$ cat src/rtl/rx_frame_gen_proc.sv
// rx_frame_gen_proc: DCFEB receive frame processor (delineation, CRC/length checks, status; optional stats via RX_FRAME_STATS_EN)
module rx_frame_gen_proc #(
    parameter int MAX_WORDS = 812,
    parameter int MIN_WORDS = 4,
    parameter int CNT_W     = 16
) (
    input  logic             CLK,
    input  logic             RST,
    input  logic [15:0]      RXDATA,
    input  logic [1:0]       RX_IS_K,
    input  logic [1:0]       RXDISPERR,
    input  logic [1:0]       RXNOTINTABLE,
    input  logic             FF_AF,
    input  logic             CNT_CLR,
    output logic [15:0]      FRM_DATA,
    output logic             FRM_DATA_VALID,
    output logic             STAT_VALID,
    output logic [4:0]       STAT,
    output logic [11:0]      STAT_LEN,
    output logic             GOOD_CRC,
    output logic [CNT_W-1:0] PKT_CNT,
    output logic [CNT_W-1:0] CRC_ERR_CNT,
    output logic [CNT_W-1:0] DROP_CNT
);

    typedef enum logic [2:0] {IDLE, PRE, DATA, DROP, CHK} state_t;

    localparam logic [11:0] MAX_L = 12'(MAX_WORDS);
    localparam logic [11:0] MIN_L = 12'(MIN_WORDS);

    state_t      state;
    logic [15:0] rx_d;
    logic [1:0]  rx_k;
    logic        rx_err;
    logic        ff_q;
    logic [1:0]  pre_idx;
    logic [15:0] hold;
    logic        hold_v;
    logic [15:0] crc;
    logic [11:0] cnt;
    logic [4:0]  flags;
    logic        is_sop;
    logic        is_eop;
    logic        bad_in;
    logic        pre_ok;
    logic        short_pkt;
    logic        abort;

    function automatic logic [15:0] crc_step(input logic [15:0] c, input logic [15:0] d);
        logic [15:0] r;
        r = c;
        for (int i = 15; i >= 0; i--) r = {r[14:0], 1'b0} ^ ((r[15] ^ d[i]) ? 16'h1021 : 16'h0000);
        return r;
    endfunction

    assign is_sop    = rx_k == 2'b01 && rx_d == 16'h55FB;
    assign is_eop    = rx_k == 2'b11 && rx_d == 16'hF7FD;
    assign bad_in    = rx_err || (rx_k != 2'b00 && !is_eop);
    assign pre_ok    = !rx_err && rx_k == 2'b00 && rx_d == (pre_idx == 2'd2 ? 16'hD555 : 16'h5555);
    assign short_pkt = cnt < MIN_L;
    assign abort     = (state == PRE && !pre_ok) || (state == DATA && bad_in);

    // input stage: register the word with its flags and the FIFO almost-full level
    always_ff @(posedge CLK or posedge RST) begin
        if (RST) begin
            rx_d   <= '0;
            rx_k   <= '0;
            rx_err <= 1'b0;
            ff_q   <= 1'b0;
        end else begin
            rx_d   <= RXDATA;
            rx_k   <= RX_IS_K;
            rx_err <= |RXDISPERR || |RXNOTINTABLE;
            ff_q   <= FF_AF;
        end
    end

    // packet FSM: preamble check, one-word hold for CRC stripping, forwarding and status
    always_ff @(posedge CLK or posedge RST) begin
        if (RST) begin
            state          <= IDLE;
            pre_idx        <= '0;
            hold           <= '0;
            hold_v         <= 1'b0;
            crc            <= 16'hFFFF;
            cnt            <= '0;
            flags          <= '0;
            FRM_DATA       <= '0;
            FRM_DATA_VALID <= 1'b0;
            STAT_VALID     <= 1'b0;
            STAT           <= '0;
            STAT_LEN       <= '0;
            GOOD_CRC       <= 1'b1;
        end else begin
            FRM_DATA_VALID <= 1'b0;
            STAT_VALID     <= 1'b0;
            if (abort) begin
                STAT_VALID <= 1'b1;
                STAT       <= 5'b01000;
                STAT_LEN   <= cnt;
                GOOD_CRC   <= 1'b1;
                state      <= IDLE;
            end else begin
                case (state)
                    IDLE, CHK: begin
                        if (state == CHK) begin
                            STAT_VALID <= 1'b1;
                            STAT       <= flags;
                            STAT_LEN   <= cnt;
                            GOOD_CRC   <= !flags[0];
                        end
                        state <= IDLE;
                        if (is_sop) begin
                            state   <= ff_q ? DROP : PRE;
                            flags   <= ff_q ? 5'b10000 : 5'b00000;
                            pre_idx <= '0;
                            hold_v  <= 1'b0;
                            crc     <= 16'hFFFF;
                            cnt     <= '0;
                        end
                    end
                    PRE: begin
                        pre_idx <= pre_idx + 2'd1;
                        if (pre_idx == 2'd2) state <= DATA;
                    end
                    DATA: begin
                        if (is_eop) begin
                            flags <= {3'b000, short_pkt, !short_pkt && crc != hold};
                            state <= CHK;
                        end else begin
                            hold   <= rx_d;
                            hold_v <= 1'b1;
                            if (hold_v && cnt == MAX_L) begin
                                flags <= 5'b00100;
                                state <= DROP;
                            end else if (hold_v) begin
                                FRM_DATA       <= hold;
                                FRM_DATA_VALID <= 1'b1;
                                cnt            <= cnt + 12'd1;
                                crc            <= crc_step(crc, hold);
                            end
                        end
                    end
                    DROP: if (is_eop) state <= CHK;
                    default: state <= IDLE;
                endcase
            end
        end
    end

`ifdef RX_FRAME_STATS_EN
    localparam logic [CNT_W-1:0] CNT_ONE = CNT_W'(1);

    // saturating link statistics, clear wins over a same-cycle increment
    always_ff @(posedge CLK or posedge RST) begin
        if (RST || CNT_CLR) begin
            PKT_CNT     <= '0;
            CRC_ERR_CNT <= '0;
            DROP_CNT    <= '0;
        end else if (STAT_VALID) begin
            if (STAT == 5'b00000 && !(&PKT_CNT)) PKT_CNT <= PKT_CNT + CNT_ONE;
            if (STAT[0] && !(&CRC_ERR_CNT)) CRC_ERR_CNT <= CRC_ERR_CNT + CNT_ONE;
            if (STAT[4] && !(&DROP_CNT)) DROP_CNT <= DROP_CNT + CNT_ONE;
        end
    end
`else
    logic unused_cnt_clr;
    assign unused_cnt_clr = CNT_CLR;
    assign PKT_CNT        = '0;
    assign CRC_ERR_CNT    = '0;
    assign DROP_CNT       = '0;
`endif

endmodule

$ cat config.mk
export PLATFORM = asap7
export DESIGN_NAME = rx_frame_gen_proc
export DESIGN_NICKNAME = d
export VERILOG_FILES = /design/src/rtl/rx_frame_gen_proc.sv
export SDC_FILE = /design/constraint.sdc
export NUM_CORES = 1
export LEC_CHECK = 0
export BUFFER_PORTS_ARGS = -buffer_cell BUFx4_ASAP7_75t_R
export CELL_PAD_IN_SITES_DETAIL_PLACEMENT = 1
export CELL_PAD_IN_SITES_GLOBAL_PLACEMENT = 1
export CORE_ASPECT_RATIO = 0.6
export CORE_MARGIN = 0.5
export CORE_UTILIZATION = 46
export CORNER = BC
export DETAILED_ROUTE_END_ITERATION = 6
export HOLD_SLACK_MARGIN = 3.0
export PLACE_DENSITY = 0.92
export SLEW_MARGIN = 25
export SYNTH_ARGS = -nofsm -noshare
export SYNTH_HDL_FRONTEND = slang
export SYNTH_SLANG_ARGS = --single-unit
$ cat constraint.sdc
# times in ps, capacitances in fF
create_clock -name CLK -period 450 [get_ports CLK]
set_input_delay 45 -clock CLK [delete_from_list [all_inputs] [get_ports CLK]]
set_output_delay 45 -clock CLK [all_outputs]
set_load 0.5 [all_outputs]
==> impl_metrics.env, run 1 <==
export IMPL_status="finished, final reports clean"
export IMPL_synth_fa_ha_area_share_pct=0
export IMPL_netlist_area_um2=84.7
export IMPL_num_rows=38
export IMPL_cts_root_buf="BUFx4"
export IMPL_clockBufferDepth=2
export IMPL_num_vias=5702
export IMPL_fmax_mhz=2600
export IMPL_grt_pass1_vias=5392
export IMPL_post_route_period_util_pct=85.6
export IMPL_synth_top_area_share_pct=49.3
export IMPL_synth_area_top_cells="DFFASRHQNx1 (49%), XNOR2x2 (8.7%), BUFx2 (5.3%)"
export IMPL_synth_warnings=1
export IMPL_firstDrtPassIters=4
export IMPL_drive_gt1_share_pct=32.8
export IMPL_initial_core_util_pct=47.3
export IMPL_yosys_most_used_dff="DFFASRHQNx1"
export IMPL_path_class="reg -> reg"
export IMPL_synth_compound_area_share_pct=16.3
export IMPL_min_period_ps=385
export IMPL_tns_ps=0
export IMPL_postCtsSetupBuffers=0
export IMPL_rsz0062_at_grt="false"
export IMPL_nets=772
export IMPL_grt_pass1_wl_mm=2.81
export IMPL_synth_comb_area_leader="compound AO/OA/AOI/OAI gates"
export IMPL_tightestPinTransition_ps=138
export IMPL_async_flop_share_pct=100
export IMPL_post_route_drc_count=0
export IMPL_cts_max_level=3
export IMPL_path_max_fanout=32
export IMPL_die_w_um=18.5
export IMPL_yosysMostFrequentCell="DFFASRHQNx1"
export IMPL_gp_congestion=0.584
export IMPL_port_buffers=60
export IMPL_dp_hpwl_mm=1.30
export IMPL_antenna_cells=0
export IMPL_synth_area_leader_cell="DFFASRHQNx1"
export IMPL_route_antenna_remaining_nets=0
export IMPL_synth_xor_area_share_pct=9.11
export IMPL_post_synth_and_or_nand_nor_area_fraction_pct=15.4
export IMPL_hold_path_startpoint="RXDATA[12]"
export IMPL_grt_usage_pct=10.3
export IMPL_wl_mm=1.80
export IMPL_slew_viol_final=0
export IMPL_drt_iter0_markers=146
export IMPL_cts_resized=0
export IMPL_io_pins=110
export IMPL_arrival_ps=424
export IMPL_r2r_start="state[1]"
export IMPL_ir_drop_v=0.00600
export IMPL_cts_made_buffers=9
export IMPL_grt_overflow_total=0
export IMPL_final_cell_count_no_fill=827
export IMPL_synthTopCellsByCount="DFFASRHQNx1 (110), BUFx2 (61), INVx1 (60)"
export IMPL_grt_max_degree=59
export IMPL_clkSinkCount=110
export IMPL_worst_hold_slack_ps=5.53
export IMPL_synth_seq_cells=110
export IMPL_hold_class="in -> reg"
export IMPL_cp_start_kind="flop"
export IMPL_synthCells=553
export IMPL_p_per_area_nw_per_um2=15700
export IMPL_worstPathRequired_ps=489
export IMPL_synth_distinct_cells=33
export IMPL_synth_seq_area_share_pct=49.3
export IMPL_die_area_um2=213
export IMPL_syn_avg_cell_area_um2=0.153
export IMPL_setup_violations=0
export IMPL_die_h_um=11.5
export IMPL_insertion_delay_ps=55
export IMPL_clk_pin_slew_worst_paths_ps=27
export IMPL_dp_cells=778
export IMPL_via_per_inst=6.89
export IMPL_endpoint_kind="flop"
export IMPL_relSlewSlack_pct=56.8
export IMPL_startpoint="state[1]"
export IMPL_drv_cap=0
export IMPL_detail_route_wl_per_cell_um=2.18
export IMPL_hold_viol=0
export IMPL_fin_worst_skew_ps=6.51
export IMPL_p_leak_nw=50.7
export IMPL_coreArea_um2=179
export IMPL_cts_tree="done"
export IMPL_syn2layout_area_growth_pct=18.2
## worst max-delay path, cell delays in order (launching register included)
cell and delay [ps]:
DFFASRHQNx1 58, INVx2 13, AND3x1 47, AND2x2 34, OA21x2 28, NAND2x1 49
INVx1 49, BUFx6f 33, NAND2x1 17, OA21x2 18
## power breakdown
group | leakage [nW] | switching (mW) | internal [mW]
sequential | 12.2 | 0.0555 | 0.368
combinational | 37.2 | 0.414 | 0.527
clock | 1.37 | 0.145 | 0.0650
total | 50.7 | 0.614 | 0.960
## kinds of logic after synthesis
family | after synthesis
DFF | 110
AOI/OAI and AO/OA | 119
buffers and inverters | 134
other | 2
xor gates and xnor gates | 48
and+or+nand+nor | 140
## per-stage QoR
stage          cell area (µm²)  worst slack [ps]  utilization (%)  total power [mW]
4_1_cts                   99.0              80.7             55.3              1.57
5_1_grt                    100              61.1             55.9              1.62
3_3_place_gp              94.9              94.5             53.0              1.34
6_report                   100              65.0             55.9              1.57
2_1_floorplan             91.5              99.6                -              1.26
3_5_place_dp              94.9              85.8             53.0              1.36
## worst paths after layout
path                               endpoint  slack, ps  cells past startpoint
worst max-delay path            FRM_DATA[5]         65                      9
worst min-delay path               rx_d[12]          6                      2
worst max register to register  FRM_DATA[5]         65                      9
worst min register to register      STAT[3]         39                      1
max in group asynchronous            crc[8]        326                      3
min in group asynchronous       STAT_LEN[6]          7                      2
## placed cells by master, fill, tap and decap left out, types with 2 or more instances in the layout
cell type / n
AND2x2: 23
AND3x1: 18
AND4x1: 15
AND5x1: 4
AO21x1: 16
AO221x1: 2
AOI21x1: 26
AOI22x1: 13
BUFx2: 33
BUFx3: 4
BUFx4: 69
BUFx6f: 2
CKINVDCx5p33: 2
CKINVDCx6p67: 2
DFFASRHQNx1: 110
INVx1: 59
INVx2: 2
NAND2x1: 37
NAND3x1: 2
NOR2x1: 15
NOR3x1: 2
OA211x2: 11
OA21x2: 34
OA31x2: 4
OAI21x1: 11
OR2x2: 6
OR3x1: 7
OR3x2: 3
OR4x1: 8
TIEHIx1: 110
TIELOx1: 48
XNOR2x2: 46
## routing by layer
| metal | routed length [µm] | global-route usage [%] | share of wire [%] |
|---|---|---|---|
| M2 | 645 | 24.1 | 36 |
| M3 | 915 | 21.1 | 51 |
| M4 | 180 | 3.00 | 10 |
| M5 | 62 | 2.47 | 3.4 |
| M6 | 0 | 0 | 0 |
| M7 | 0 | 0 | 0 |
## sequential cells by signal, indices dropped and copies added, names as in the netlist, 2 cells and up
register	count
state	3
STAT	5
STAT_LEN	12
rx_d	16
pre_idx	2
cnt	12
flags	4
crc	16
rx_k	2
hold	16
FRM_DATA	16
## what timing repair did
| action | 4_1_cts | 5_1_grt |
|---|---|---|
| endpoints found under the setup margin | 0 | 0 |
| hold buffers | 19 | 14 |
| hold endpoints to repair | 19 | 14 |
## area by class of cell
type	instances	area, µm²
tie	158	6.91
timing repair buffer	99	9.17
sequential	110	41.7
clock buffer	9	0.919
multi-input combinational	307	34.6
clock inverter	7	1.84
tap	76	2.22
inverter	61	2.70
fill	1218	78.9
Note: power is estimated with default switching activity, not from simulation.
==> run 2: changes to the inputs <==
--- a/config.mk
+++ b/config.mk
@@ -6,15 +6,13 @@
 export NUM_CORES = 1
 export LEC_CHECK = 0
 export BUFFER_PORTS_ARGS = -buffer_cell BUFx4_ASAP7_75t_R
-export CELL_PAD_IN_SITES_DETAIL_PLACEMENT = 1
-export CELL_PAD_IN_SITES_GLOBAL_PLACEMENT = 1
 export CORE_ASPECT_RATIO = 0.6
 export CORE_MARGIN = 0.5
 export CORE_UTILIZATION = 46
 export CORNER = BC
 export DETAILED_ROUTE_END_ITERATION = 6
 export HOLD_SLACK_MARGIN = 3.0
-export PLACE_DENSITY = 0.92
+export PLACE_DENSITY = 0.8
 export SLEW_MARGIN = 25
 export SYNTH_ARGS = -nofsm -noshare
 export SYNTH_HDL_FRONTEND = slang
==> impl_metrics.env, run 2 (synthesis gave the netlist of run 1 again) <==
export IMPL_status="finished, final reports clean"
export IMPL_antenna_cells=0
export IMPL_detail_route_wl_per_cell_um=1.83
export IMPL_area_sequential_um2=41.7
export IMPL_cp_top_family="simple AND/OR/NAND/NOR gates"
export IMPL_route_antenna_remaining_nets=0
export IMPL_num_vias=5470
export IMPL_port_buffers=60
export IMPL_endpoint_kind="flop"
export IMPL_die_w_um=18.5
export IMPL_drive_gt1_share_pct=32.3
export IMPL_min_period_ps=364
export IMPL_grt_usage_pct=8.79
export IMPL_clk_pin_slew_worst_paths_ps=25
export IMPL_insertion_delay_ps=52
export IMPL_path_buf_inv=3
export IMPL_r2r_start="state[1]"
export IMPL_firstDrtPassIters=4
export IMPL_dp_hpwl_mm=1.11
export IMPL_post_route_drc_count=0
export IMPL_multi_input_area_um2=34.6
export IMPL_die_h_um=11.5
export IMPL_crit_chain="INVx2, AND3x1, AND2x2, OA21x2, NAND2x1, INVx1, BUFx3, NAND3x1, OA21x2"
export IMPL_ir_drop_v=0.00550
export IMPL_n_fill_cell=867
export IMPL_hold_path_startpoint="RX_IS_K[0]"
export IMPL_relSlewSlack_pct=42.7
export IMPL_drv_cap=0
export IMPL_worst_slack_ps=86.3
export IMPL_gp_congestion=0.581
export IMPL_worstPathRequired_ps=488
export IMPL_cts_max_level=3
export IMPL_fin_worst_skew_ps=5.09
export IMPL_wl_mm=1.51
export IMPL_p_leak_nw=50.2
export IMPL_whs_endpoint="rx_k[0]"
export IMPL_clkSinkCount=110
export IMPL_syn2layout_area_growth_pct=16.8
export IMPL_path_max_fanout=47
export IMPL_tns_ps=0
export IMPL_rr_worst_depth=9
export IMPL_hold_viol=0
export IMPL_io_pins=110
export IMPL_slew_viol_final=0
export IMPL_fmax_mhz=2750
export IMPL_grt_pass1_vias=5061
export IMPL_critPathMostFrequentCell="OA21x2"
export IMPL_tightestPinTransition_ps=183
export IMPL_initial_core_util_pct=47.3
export IMPL_cts_root_buf="BUFx4"
export IMPL_cp_slowest_stage_delay_ps=57
export IMPL_place_ws_ps=101
export IMPL_path_class="reg -> reg"
export IMPL_die_area_um2=213
export IMPL_grt_max_degree=51
export IMPL_num_rows=38
export IMPL_hold_class="in -> reg"
export IMPL_grt_pass1_wl_mm=2.44
export IMPL_grt_overflow_total=0
export IMPL_rsz0062_at_grt="false"
export IMPL_clockBufferDepth=2
export IMPL_post_route_period_util_pct=80.8
export IMPL_r2r_slack_ps=86
export IMPL_cts_tree="done"
export IMPL_p_per_area_nw_per_um2=15600
export IMPL_nets=767
export IMPL_cp_start_kind="flop"
export IMPL_layout_common_cells="DFFASRHQNx1 (110), TIEHIx1 (110), BUFx4 (69)"
export IMPL_cts_made_buffers=9
export IMPL_coreArea_um2=179
export IMPL_cts_resized=0
export IMPL_setup_violations=0
export IMPL_via_per_inst=6.65
export IMPL_drt_iter0_markers=113
export IMPL_hold_depth=2
export IMPL_arrival_ps=402
export IMPL_crit_slowest_cell="DFFASRHQNx1"
export IMPL_reg2reg_to="crc[15]"
## run 2: cell types whose count changed in the layout (fill, tap and decap cells not counted), sizes merged
cell,delta
CKINVDC,-3
INV,+2
BUF,-4
## run 2: through the flow
step / instance area [µm²] / util (%) / total power [mW] / std cells / hold WS, ps
after floorplan: 91.5 / - / 1.26 / 709 / 35.0
after global placement: 94.7 / 52.9 / 1.33 / 777 / 39.2
after detailed placement: 94.7 / 52.9 / 1.35 / 777 / 38.6
after CTS: 98.1 / 54.8 / 1.54 / 812 / 4.46
after global routing: 98.8 / 55.2 / 1.59 / 822 / 2.82
final: 98.8 / 55.2 / 1.54 / 822 / 5.79
## run 2: routing by layer
layer  part of all wire (%)  routed length, µm  GRT usage [%]
M2                       40                605           22.5
M3                       46                695           15.8
M4                      9.9                149           2.86
M5                      3.7                 56           2.57
M6                        0                  0              0
M7                        0                  0              0
## run 2: worst reg2reg max path: stages (launching register included)
cell         delay (ps)
DFFASRHQNx1          57
INVx2                12
AND3x1               45
AND2x2               35
OA21x2               27
NAND2x1              50
INVx1                15
BUFx3                47
NAND3x1              44
OA21x2               19
## run 2: layout make-up
cell class	count	share of cell area [%]
Timing Repair Buffer	94	8.78
Clock inverter	6	1.09
Inverter	61	2.73
Multi-Input combinational cell	307	35.0
Clock buffer	10	1.00
Tap cell	76	2.24
Tie cell	158	6.99
Sequential cell	110	42.2
## run 2: report_power, final
group / switching [mW] / internal [mW]
Sequential: 0.0556 / 0.368
Combinational: 0.396 / 0.526
Clock: 0.132 / 0.0635
Total: 0.584 / 0.957
## run 2: worst max-delay path by stage
stage	endpoint	start	slack [ps]	depth (start not counted)
global placement	FRM_DATA[5]	state[1]	105	8
detailed placement	FRM_DATA[3]	state[1]	101	8
floorplan	GOOD_CRC	RST	100	1
CTS	FRM_DATA[1]	state[1]	98	8
finish	crc[15]	state[1]	86	9
global route	crc[15]	state[1]	75	9
## run 2: timing repair
| action | 4_1_cts | 5_1_grt |
|---|---|---|
| endpoints found under the hold margin | 19 | 10 |
| setup buffers | 0 | 0 |
| hold buffers | 19 | 10 |
==> run 3: changes to the inputs <==
==> constraint.sdc (replaced) <==
# times in ps, capacitances in fF
create_clock -name CLK -period 370 [get_ports CLK]
set_input_delay 37 -clock CLK [delete_from_list [all_inputs] [get_ports CLK]]
set_output_delay 37 -clock CLK [all_outputs]
set_load 0.5 [all_outputs]
==> impl_metrics.env, run 3 (synthesis gave the netlist of run 1 again) <==
export IMPL_port_buffers=60
export IMPL_wl_m4_um=136
export IMPL_hold_class="in -> reg"
export IMPL_place_ws_ps=76.7
export IMPL_relSlewSlack_pct=57.7
export IMPL_drt_iter0_markers=96
export IMPL_route_m3_wl_um=723
export IMPL_n_fill_cell=826
export IMPL_nets=778
export IMPL_p_int_mw=1.17
export IMPL_ir_drop_v=0.00780
export IMPL_grt_max_degree=48
export IMPL_cts_max_level=3
export IMPL_wl_m2_um=597
export IMPL_use_m3_pct=16.8
export IMPL_min_period_ps=309
export IMPL_firstDrtPassIters=4
export IMPL_initial_core_util_pct=47.3
export IMPL_seqPwrFrac_pct=27.3
export IMPL_path_max_fanout=47
export IMPL_m2_usage_pct=22.0
export IMPL_detail_route_wl_per_cell_um=1.82
export IMPL_post_route_period_util_pct=83.4
export IMPL_grt_pass1_wl_mm=2.48
export IMPL_gp_congestion=0.574
export IMPL_postCtsSetupBuffers=0
export IMPL_cts_tree="done"
export IMPL_io_pins=110
export IMPL_clockBufferDepth=2
export IMPL_layout_common_cells="DFFASRHQNx1 (110), TIEHIx1 (110), BUFx4 (69)"
export IMPL_cp_start_kind="flop"
export IMPL_slew_viol_final=0
export IMPL_insertion_delay_ps=52
export IMPL_p_per_area_nw_per_um2=18800
export IMPL_drv_cap=0
export IMPL_grt_usage_pct=8.87
export IMPL_post_route_drc_count=0
export IMPL_swShare_pct=38.0
export IMPL_grt_overflow_total=0
export IMPL_combPwrFrac_pct=59.8
export IMPL_cts_made_buffers=9
export IMPL_path_class="reg -> reg"
export IMPL_cp_slowest_stage_delay_ps=60
export IMPL_worstPathRequired_ps=408
export IMPL_fmax_mhz=3240
export IMPL_num_vias=5571
export IMPL_drive_gt1_share_pct=33.3
export IMPL_num_rows=38
export IMPL_rsz0062_at_grt="false"
export IMPL_setup_violations=0
export IMPL_tightestPinTransition_ps=135
export IMPL_busiest_layer="M2"
export IMPL_syn2layout_area_growth_pct=18.1
export IMPL_m4_usage_pct=2.73
export IMPL_tns_ps=0
export IMPL_cts_root_buf="BUFx4"
export IMPL_via_per_inst=6.69
export IMPL_route_antenna_remaining_nets=0
export IMPL_antenna_cells=0
export IMPL_power_switching_uw=715
export IMPL_clk_pin_slew_worst_paths_ps=25
export IMPL_grt_pass1_vias=5183
export IMPL_wl_mm=1.51
export IMPL_die_area_um2=213
export IMPL_p_leak_nw=50.9
export IMPL_coreArea_um2=179
export IMPL_crit_chain="INVx1, OR3x1, NOR2x1, OA21x2, NAND2x1, INVx1, BUFx3, NAND2x1, OA21x2"
export IMPL_dp_hpwl_mm=1.12
export IMPL_hold_viol=0
export IMPL_fin_worst_skew_ps=5.06
export IMPL_clockPowerShare_pct=12.8
export IMPL_status="finished, final reports clean"
export IMPL_endpoint_kind="flop"
export IMPL_die_h_um=11.5
export IMPL_die_w_um=18.5
export IMPL_crit_slowest_cell="DFFASRHQNx1"
export IMPL_clkSinkCount=110
export IMPL_worst_slack_ps=61.4
export IMPL_arrival_ps=347
## run 3: cell count changes in the layout (fill, tap and decap cells not counted), sizes merged
cell | before | now
BUF | 104 | 114
CKINVDC | 2 | 3
## run 3: worst max-delay path, delay by kind of cell (launching register included)
| kind | cells | cell delay (ps) |
|---|---|---|
| AO/OA/AOI/OAI | 2 | 53 |
| buffers and inverters | 3 | 63 |
| flip-flops | 1 | 60 |
| AND/OR/NAND/NOR | 4 | 93 |
## run 3: power groups by stage
stage / Clock (mW) / Combinational (mW) / Sequential (mW)
finish: 0.241 / 1.13 / 0.514
global route: 0.256 / 1.17 / 0.520
CTS: 0.244 / 1.12 / 0.514
detailed placement: 0 / 1.11 / 0.526
global placement: 0 / 1.10 / 0.524
floorplan: 0 / 1.02 / 0.517
## run 3: repair_timing
action / CTS / global route
hold buffers: 38 / 0
gates resized for setup: 0 / 0
hold endpoints to repair: 19 / 0
## run 3: path summary, 6_finish.rpt
path	depth (start not counted)	end	from	slack (ps)
hold / removal	2	rx_err	RXDISPERR[0]	8
max in group asynchronous	3	crc[6]	RST	259
min in group asynchronous	2	STAT_LEN[7]	RST	12
hold reg to reg	1	STAT[3]	STAT[3]	39
setup reg to reg	9	FRM_DATA[9]	state[2]	61
setup / recovery	9	FRM_DATA[9]	state[2]	61
## run 3: per-stage QoR
| stage | cells | area (µm²) | hold WS, ps | util (%) | power, mW |
|---|---|---|---|---|---|
| detailed placement | 779 | 94.9 | 38.6 | 53.1 | 1.64 |
| floorplan | 709 | 91.5 | 27.0 | - | 1.54 |
| global route | 833 | 100 | 5.57 | 55.9 | 1.94 |
| global placement | 779 | 94.9 | 38.2 | 53.1 | 1.62 |
| finish | 833 | 100 | 8.19 | 55.9 | 1.88 |
| CTS | 833 | 100 | 7.51 | 55.9 | 1.88 |
## run 3: layout make-up
cell class | count | area, µm² | area share [%]
Clock buffer | 9 | 0.919 | 0.919
Clock inverter | 7 | 1.34 | 1.34
Inverter | 61 | 2.70 | 2.70
Multi-Input combinational cell | 307 | 34.6 | 34.6
Sequential cell | 110 | 41.7 | 41.7
Tap cell | 76 | 2.22 | 2.22
Tie cell | 158 | 6.91 | 6.91
Timing Repair Buffer | 105 | 9.62 | 9.63
## run 3: per-layer routing
metal / vias up / part of all wire (%)
M4: 86 / 9.0
M5: 0 / 3.6
M2: 3091 / 39
M7: - / 0
M6: 0 / 0
M3: 387 / 48
M1: 2007 / -
